==> config.mk <==
export PLATFORM = asap7
export DESIGN_NAME = pc_flow_controller_flat
export DESIGN_NICKNAME = d
export VERILOG_FILES = /design/src/rtl/pc_flow_if.sv /design/src/rtl/pc_flow_controller.sv /design/src/flat_wrapper.sv
export SDC_FILE = /design/constraint.sdc
export NUM_CORES = 1
export LEC_CHECK = 0
export BUFFER_PORTS_ARGS = -buffer_cell BUFx2_ASAP7_75t_R
export CORE_ASPECT_RATIO = 0.9
export CORE_MARGIN = 3
export CORE_UTILIZATION = 40
export CORNER = TC
export CTS_BUF_LIST = BUFx8_ASAP7_75t_R BUFx16f_ASAP7_75t_R
export CTS_CLUSTER_DIAMETER = 5
export DETAILED_ROUTE_END_ITERATION = 10
export PLACE_DENSITY_LB_ADDON = 0.25
export REMOVE_ABC_BUFFERS = 1
export SLEW_MARGIN = 20
export SYNTH_ARGS = -nofsm -noshare
export SYNTH_HDL_FRONTEND = slang
export SYNTH_SLANG_ARGS = --single-unit
==> constraint.sdc <==
# times in ps, capacitances in fF
create_clock -name clk -period 300 [get_ports clk]
set_clock_uncertainty 20 [all_clocks]
set_input_delay 15 -clock clk [delete_from_list [all_inputs] [get_ports clk]]
set_output_delay 15 -clock clk [all_outputs]
set_load 2 [all_outputs]
==> src/rtl/pc_flow_if.sv <==
// rtl/pc_flow_if.sv - decoder, program counter and stack memory signals of the flow controller
interface pc_flow_if #(
    parameter int DATA_WIDTH = 8,
    parameter int ADDR_WIDTH = 16
) ();
    // decoder request
    logic                  start;
    logic [1:0]            op;
    logic [ADDR_WIDTH-1:0] target_addr;
    logic [ADDR_WIDTH-1:0] pc_value;
    // program counter byte loads
    logic                  pc_load_high;
    logic                  pc_load_low;
    logic [DATA_WIDTH-1:0] pc_data;
    // stack memory handshake
    logic [ADDR_WIDTH-1:0] mem_addr;
    logic [DATA_WIDTH-1:0] mem_wdata;
    logic [DATA_WIDTH-1:0] mem_rdata;
    logic                  mem_we;
    logic                  mem_re;
    logic                  mem_ready;
    // status
    logic                  busy;
    logic                  done;
    logic                  stack_fault;
    logic [DATA_WIDTH-1:0] sp_out;

    modport master (
        input  start, op, target_addr, pc_value, mem_rdata, mem_ready,
        output pc_load_high, pc_load_low, pc_data, mem_addr, mem_wdata,
               mem_we, mem_re, busy, done, stack_fault, sp_out
    );

    modport slave (
        output start, op, target_addr, pc_value, mem_rdata, mem_ready,
        input  pc_load_high, pc_load_low, pc_data, mem_addr, mem_wdata,
               mem_we, mem_re, busy, done, stack_fault, sp_out
    );
endinterface

==> src/rtl/pc_flow_controller.sv <==
// rtl/pc_flow_controller.sv - JMP/CALL/RET sequencer driving PC byte loads and the hardware stack
module pc_flow_controller #(
    parameter int                        DATA_WIDTH = 8,
    parameter int                        ADDR_WIDTH = 16,
    parameter logic [DATA_WIDTH-1:0]     STACK_PAGE = 8'h01,
    parameter logic [DATA_WIDTH-1:0]     SP_RESET   = 8'hFF
) (
    input  logic    clk,
    input  logic    reset,
    pc_flow_if.master bus
);
    localparam logic [1:0] OP_JMP  = 2'b00;
    localparam logic [1:0] OP_CALL = 2'b01;
    localparam logic [1:0] OP_RET  = 2'b10;

    // A CALL needs two free slots, a RET needs two stacked bytes.
    localparam logic [DATA_WIDTH-1:0] CALL_MIN_SP = DATA_WIDTH'(2);
    localparam logic [DATA_WIDTH-1:0] RET_MAX_SP  = SP_RESET - DATA_WIDTH'(2);

    typedef enum logic [2:0] {
        IDLE,
        PUSH_HI,
        PUSH_LO,
        POP_LO,
        POP_HI,
        LOAD_HI,
        LOAD_LO,
        DONE
    } state_t;

    state_t                state_q, state_d;
    logic [DATA_WIDTH-1:0] sp_q, sp_d;
    logic [ADDR_WIDTH-1:0] dest_q, dest_d;
    logic [ADDR_WIDTH-1:0] ret_q, ret_d;
    logic                  fault_q, fault_d;

    logic [DATA_WIDTH-1:0] sp_inc;
    logic [DATA_WIDTH-1:0] sp_dec;

    assign sp_inc = sp_q + DATA_WIDTH'(1);
    assign sp_dec = sp_q - DATA_WIDTH'(1);

    always_ff @(posedge clk) begin
        if (reset) begin
            state_q <= IDLE;
            sp_q    <= SP_RESET;
            dest_q  <= '0;
            ret_q   <= '0;
            fault_q <= 1'b0;
        end else begin
            state_q <= state_d;
            sp_q    <= sp_d;
            dest_q  <= dest_d;
            ret_q   <= ret_d;
            fault_q <= fault_d;
        end
    end

    always_comb begin
        state_d = state_q;
        sp_d    = sp_q;
        dest_d  = dest_q;
        ret_d   = ret_q;
        fault_d = fault_q;
        case (state_q)
            IDLE: begin
                if (bus.start) begin
                    dest_d  = bus.target_addr;
                    ret_d   = bus.pc_value;
                    fault_d = 1'b0;
                    case (bus.op)
                        OP_JMP:  state_d = LOAD_HI;
                        OP_CALL: begin
                            if (sp_q < CALL_MIN_SP) begin
                                fault_d = 1'b1;
                                state_d = DONE;
                            end else begin
                                state_d = PUSH_HI;
                            end
                        end
                        OP_RET: begin
                            if (sp_q > RET_MAX_SP) begin
                                fault_d = 1'b1;
                                state_d = DONE;
                            end else begin
                                state_d = POP_LO;
                            end
                        end
                        default: state_d = DONE;
                    endcase
                end
            end
            PUSH_HI: begin
                if (bus.mem_ready) begin
                    sp_d    = sp_dec;
                    state_d = PUSH_LO;
                end
            end
            PUSH_LO: begin
                if (bus.mem_ready) begin
                    sp_d    = sp_dec;
                    state_d = LOAD_HI;
                end
            end
            POP_LO: begin
                if (bus.mem_ready) begin
                    dest_d[DATA_WIDTH-1:0] = bus.mem_rdata;
                    sp_d    = sp_inc;
                    state_d = POP_HI;
                end
            end
            POP_HI: begin
                if (bus.mem_ready) begin
                    dest_d[ADDR_WIDTH-1:DATA_WIDTH] = bus.mem_rdata;
                    sp_d    = sp_inc;
                    state_d = LOAD_HI;
                end
            end
            LOAD_HI: state_d = LOAD_LO;
            LOAD_LO: state_d = DONE;
            DONE: begin
                fault_d = 1'b0;
                state_d = IDLE;
            end
            default: state_d = IDLE;
        endcase
    end

    // Outputs depend on state only, so they stay stable while memory waits.
    always_comb begin
        bus.pc_load_high = 1'b0;
        bus.pc_load_low  = 1'b0;
        bus.pc_data      = '0;
        bus.mem_addr     = '0;
        bus.mem_wdata    = '0;
        bus.mem_we       = 1'b0;
        bus.mem_re       = 1'b0;
        bus.done         = 1'b0;
        bus.stack_fault  = 1'b0;
        case (state_q)
            PUSH_HI: begin
                bus.mem_we    = 1'b1;
                bus.mem_addr  = {STACK_PAGE, sp_q};
                bus.mem_wdata = ret_q[ADDR_WIDTH-1:DATA_WIDTH];
            end
            PUSH_LO: begin
                bus.mem_we    = 1'b1;
                bus.mem_addr  = {STACK_PAGE, sp_q};
                bus.mem_wdata = ret_q[DATA_WIDTH-1:0];
            end
            POP_LO, POP_HI: begin
                bus.mem_re   = 1'b1;
                bus.mem_addr = {STACK_PAGE, sp_inc};
            end
            LOAD_HI: begin
                bus.pc_load_high = 1'b1;
                bus.pc_data      = dest_q[ADDR_WIDTH-1:DATA_WIDTH];
            end
            LOAD_LO: begin
                bus.pc_load_low = 1'b1;
                bus.pc_data     = dest_q[DATA_WIDTH-1:0];
            end
            DONE: begin
                bus.done        = 1'b1;
                bus.stack_fault = fault_q;
            end
            default: ;
        endcase
    end

    assign bus.busy   = (state_q != IDLE);
    assign bus.sp_out = sp_q;

endmodule
==> src/flat_wrapper.sv <==
// flat-port wrapper written by rule: the top's interface ports become plain ports
module pc_flow_controller_flat 
#(
    parameter int                        DATA_WIDTH = 8,
    parameter int                        ADDR_WIDTH = 16,
    parameter logic [DATA_WIDTH-1:0]     STACK_PAGE = 8'h01,
    parameter logic [DATA_WIDTH-1:0]     SP_RESET   = 8'hFF
)
  (clk, reset, bus_start, bus_op, bus_target_addr, bus_pc_value, bus_mem_rdata, bus_mem_ready, bus_pc_load_high, bus_pc_load_low, bus_pc_data, bus_mem_addr, bus_mem_wdata, bus_mem_we, bus_mem_re, bus_busy, bus_done, bus_stack_fault, bus_sp_out);
  pc_flow_if #(.DATA_WIDTH(DATA_WIDTH), .ADDR_WIDTH(ADDR_WIDTH)) bus_i ();
  input  logic clk;
  input  logic reset;
  input wire logic [$bits(bus_i.start)-1:0] bus_start;
  input wire logic [$bits(bus_i.op)-1:0] bus_op;
  input wire logic [$bits(bus_i.target_addr)-1:0] bus_target_addr;
  input wire logic [$bits(bus_i.pc_value)-1:0] bus_pc_value;
  input wire logic [$bits(bus_i.mem_rdata)-1:0] bus_mem_rdata;
  input wire logic [$bits(bus_i.mem_ready)-1:0] bus_mem_ready;
  output wire logic [$bits(bus_i.pc_load_high)-1:0] bus_pc_load_high;
  output wire logic [$bits(bus_i.pc_load_low)-1:0] bus_pc_load_low;
  output wire logic [$bits(bus_i.pc_data)-1:0] bus_pc_data;
  output wire logic [$bits(bus_i.mem_addr)-1:0] bus_mem_addr;
  output wire logic [$bits(bus_i.mem_wdata)-1:0] bus_mem_wdata;
  output wire logic [$bits(bus_i.mem_we)-1:0] bus_mem_we;
  output wire logic [$bits(bus_i.mem_re)-1:0] bus_mem_re;
  output wire logic [$bits(bus_i.busy)-1:0] bus_busy;
  output wire logic [$bits(bus_i.done)-1:0] bus_done;
  output wire logic [$bits(bus_i.stack_fault)-1:0] bus_stack_fault;
  output wire logic [$bits(bus_i.sp_out)-1:0] bus_sp_out;
  assign bus_i.start = bus_start;
  assign bus_i.op = bus_op;
  assign bus_i.target_addr = bus_target_addr;
  assign bus_i.pc_value = bus_pc_value;
  assign bus_i.mem_rdata = bus_mem_rdata;
  assign bus_i.mem_ready = bus_mem_ready;
  assign bus_pc_load_high = bus_i.pc_load_high;
  assign bus_pc_load_low = bus_i.pc_load_low;
  assign bus_pc_data = bus_i.pc_data;
  assign bus_mem_addr = bus_i.mem_addr;
  assign bus_mem_wdata = bus_i.mem_wdata;
  assign bus_mem_we = bus_i.mem_we;
  assign bus_mem_re = bus_i.mem_re;
  assign bus_busy = bus_i.busy;
  assign bus_done = bus_i.done;
  assign bus_stack_fault = bus_i.stack_fault;
  assign bus_sp_out = bus_i.sp_out;
  pc_flow_controller #(.DATA_WIDTH(DATA_WIDTH), .ADDR_WIDTH(ADDR_WIDTH), .STACK_PAGE(STACK_PAGE), .SP_RESET(SP_RESET)) u_core (.clk(clk), .reset(reset), .bus(bus_i));
endmodule
==> impl_metrics.env <==
export IMPL_leakagePower_nw=55.7
export IMPL_status="finished, violations left"
export IMPL_max_freq_mhz=3150
export IMPL_rows=34
export IMPL_p_per_area_mw_per_mm2=24600
export IMPL_dp_hpwl_microns=914
export IMPL_p_total_mw=1.42
export IMPL_cts_root_buf="BUFx8"
export IMPL_crit_chain="BUFx6f, OR3x1, AND2x4, BUFx6f, OAI21x1, OA21x2, BUFx6f"
export IMPL_io_buffers=85
export IMPL_initial_utilization_pct=42.3
export IMPL_boundaryPins=93
export IMPL_m3_wirelength_microns=541
export IMPL_n_fill_cell=539
export IMPL_switchingPower_uw=565
export IMPL_power_clock_fraction_pct=10.3
export IMPL_dr_wl_m4_microns=180
export IMPL_drive_above_1_share_pct=57.8
export IMPL_synthCells=331
export IMPL_synth_area_leader_cell="DFFHQNx1"
export IMPL_vias=3834
export IMPL_violations="setup timing"
export IMPL_core_area_sq_um=98.2
export IMPL_dpl_instance_area_sq_um=48.7
export IMPL_wire_per_inst_microns=2.25
export IMPL_syn_avg_cell_area_sq_um=0.125
export IMPL_drc=0
export IMPL_seq_area_frac_synth_pct=30.9
export IMPL_ys_types=34
export IMPL_peakVddDrop_mv=8.11
export IMPL_finalSetupViolations=15
export IMPL_utilization_pct=58.8
export IMPL_first_pass_iters=3
export IMPL_switching_share_pct=39.8
export IMPL_via_per_inst=6.83
export IMPL_finalCritPeriodShare_pct=106
export IMPL_cp_slowest_cell="DFFHQNx2"
export IMPL_die_h_microns=15.7
export IMPL_m2_length_microns=441
export IMPL_clock_latency_ps=50
export IMPL_path_buf_inv=3
export IMPL_synth_area_top_cells="DFFHQNx1, OA211x2, NAND2x1"
export IMPL_crit_family="flip-flops"
export IMPL_cts_clk_slew_worst_paths_ps=18
export IMPL_grt_pass1_vias=3495
export IMPL_cts_tree="done"
export IMPL_fin_nets=538
export IMPL_dieArea_sq_um=262
export IMPL_start_kind="register"
export IMPL_slew_violations=0
export IMPL_synth_seq_cells=44
export IMPL_drtIter0Drc=70
export IMPL_place_congestion=0.539
export IMPL_ant_nets=0
export IMPL_instances_no_fill=561
export IMPL_netlist_area_leader_share_pct=30.9
export IMPL_slowest_delay_ps=71
export IMPL_dp_cells=477
export IMPL_fin_ws_ps=-17.8
export IMPL_tightest_slew_ps=84.2
export IMPL_hold_violations=0
export IMPL_min_period_ps=318
export IMPL_cap_violations=0
export IMPL_ctsLongestPathBuffers=2
export IMPL_areaGrowthSynthToFinish_pct=39.2
export IMPL_whs_ps=5.47
export IMPL_min_path_type="in2reg"
export IMPL_diodes=0
export IMPL_drt_wl_total_microns=1260
export IMPL_comb_power_share_pct=64.7
export IMPL_cp_max_fo=4
export IMPL_cts_made_buffers=5
export IMPL_path_class="reg2out"
export IMPL_grt_max_degree=35
export IMPL_htreeDepth=2
export IMPL_ys_warn_count=1
export IMPL_grt_overflow=0
export IMPL_cpMostUsedCell="BUFx6f"
export IMPL_worst_ep_required_time_ps=265
export IMPL_track_usage_pct=5.42
export IMPL_cp_arrival_ps=283
export IMPL_cts_sinks=44
export IMPL_p_seq_share_pct=25.0
export IMPL_synth_area_sq_um=41.5
export IMPL_final_area_sq_um=57.8
export IMPL_rsz0062_at_grt="true"
export IMPL_die_w_microns=16.7
export IMPL_relSlewSlack_pct=73.7
export IMPL_p_int_uw=854
export IMPL_setup_worst_path_end_class="output port"
export IMPL_grt_pass1_wl_microns=1830
cells by family (layout without fill, tap and decap cells):
logic type	Yosys count	count (layout)	synth area share [%]
compound gates	104	105	28.7
xor+xnor	12	12	4.75
buf+inv	52	205	9.35
flops	44	44	30.9
other cells	1	7	0.105
simple gates	118	120	26.2
placed cells by master (no fill, tap or decap), types with 5 or more instances in the layout:
master,count
BUFx2,113
BUFx3,44
NAND2x1,42
DFFHQNx1,42
OA211x2,38
AO21x1,27
AND2x2,23
BUFx6f,18
OAI22x1,17
AND3x1,15
INVx1,14
OR3x1,12
OA21x2,9
AND4x1,8
XNOR2x2,7
TIELOx1,7
BUFx8,5
per-layer routing:
metal  part of all wire, %  vias to the layer above  track usage [%]
M1                       -                     1484                -
M2                      35                     2053             10.9
M3                      43                      244             9.72
M4                      14                       53             3.08
M5                     7.8                        0             3.03
M6                       0                        0                0
M7                       0                        -                0
cells in the mapped netlist, drive strengths merged:
library cell	count
OA21	8
NAND2	46
AOI21	1
OAI21	4
AND3	15
OA211	38
DFFHQN	44
AOI22	1
NOR3	2
TIELO	1
AND5	2
AO221	2
OAI22	17
OR3	14
BUF	32
XNOR2	10
AO32	3
INV	20
OR2	2
AOI211	2
OR4	1
AND2	25
AO21	28
XOR2	2
AND4	8
NOR2	2
OR5	1
power by group through the flow:
stage	Combinational [mW]	Clock, mW	Sequential, mW
final	0.918	0.146	0.355
after global routing	0.961	0.151	0.359
after floorplan	0.557	0	0.380
after global placement	0.769	0	0.366
after detailed placement	0.773	0	0.367
after CTS	0.889	0.148	0.355
state kept, by name (all words and copies together), names as in the netlist:
register           count
u_core.ret_q          16
u_core.fault_q         1
u_core.bus.sp_out      8
u_core.dest_q         16
u_core.state_q         3
worst register-to-register path: stages, from the launching register on:
cell	delay [ps]
DFFHQNx2	71
BUFx6f	27
OR3x1	35
BUFx3	23
BUFx3	19
OA21x2	40
NAND2x1	19
OA211x2	28
layout make-up:
class	instances	area [sq um]	share of cell area [%]
flip-flops and latches	44	12.9	22.3
tie cells	7	0.306	0.530
inverters	20	1.08	1.87
repair buffers	177	14.9	25.9
clock buffers	6	1.20	2.07
clock inverters	2	0.131	0.227
multi-input cells	237	25.3	43.7
well taps	68	1.98	3.43
final timing paths:
path,start,slack [ps],cells after the start,endpoint
hold reg to reg,u_core.fault_q,50,2,u_core.fault_q
setup / recovery,u_core.state_q[0],-18,7,bus_mem_addr[6]
setup reg to reg,u_core.state_q[0],6,7,u_core.dest_q[6]
hold / removal,bus_mem_ready,5,3,u_core.bus.sp_out[7]
stage by stage:
stage / TNS (ps) / worst slack, ps
4_1_cts: -166 / -16.8
3_3_place_gp: 0 / 7.82
2_1_floorplan: -4305 / -142
6_report: -131 / -17.8
3_5_place_dp: 0 / 5.61
5_1_grt: -252 / -25.5
what timing repair did:
| item | in CTS | in global routing |
|---|---|---|
| pin swaps | 14 | 16 |
| gates cloned | 1 | 2 |
| gates resized for setup | 30 | 30 |
| hold buffers | 50 | 0 |
| setup endpoints to repair | 27 | 35 |
| hold endpoints to repair | 35 | 0 |
| setup buffers | 19 | 6 |
Power figures use the tool's default switching activity.
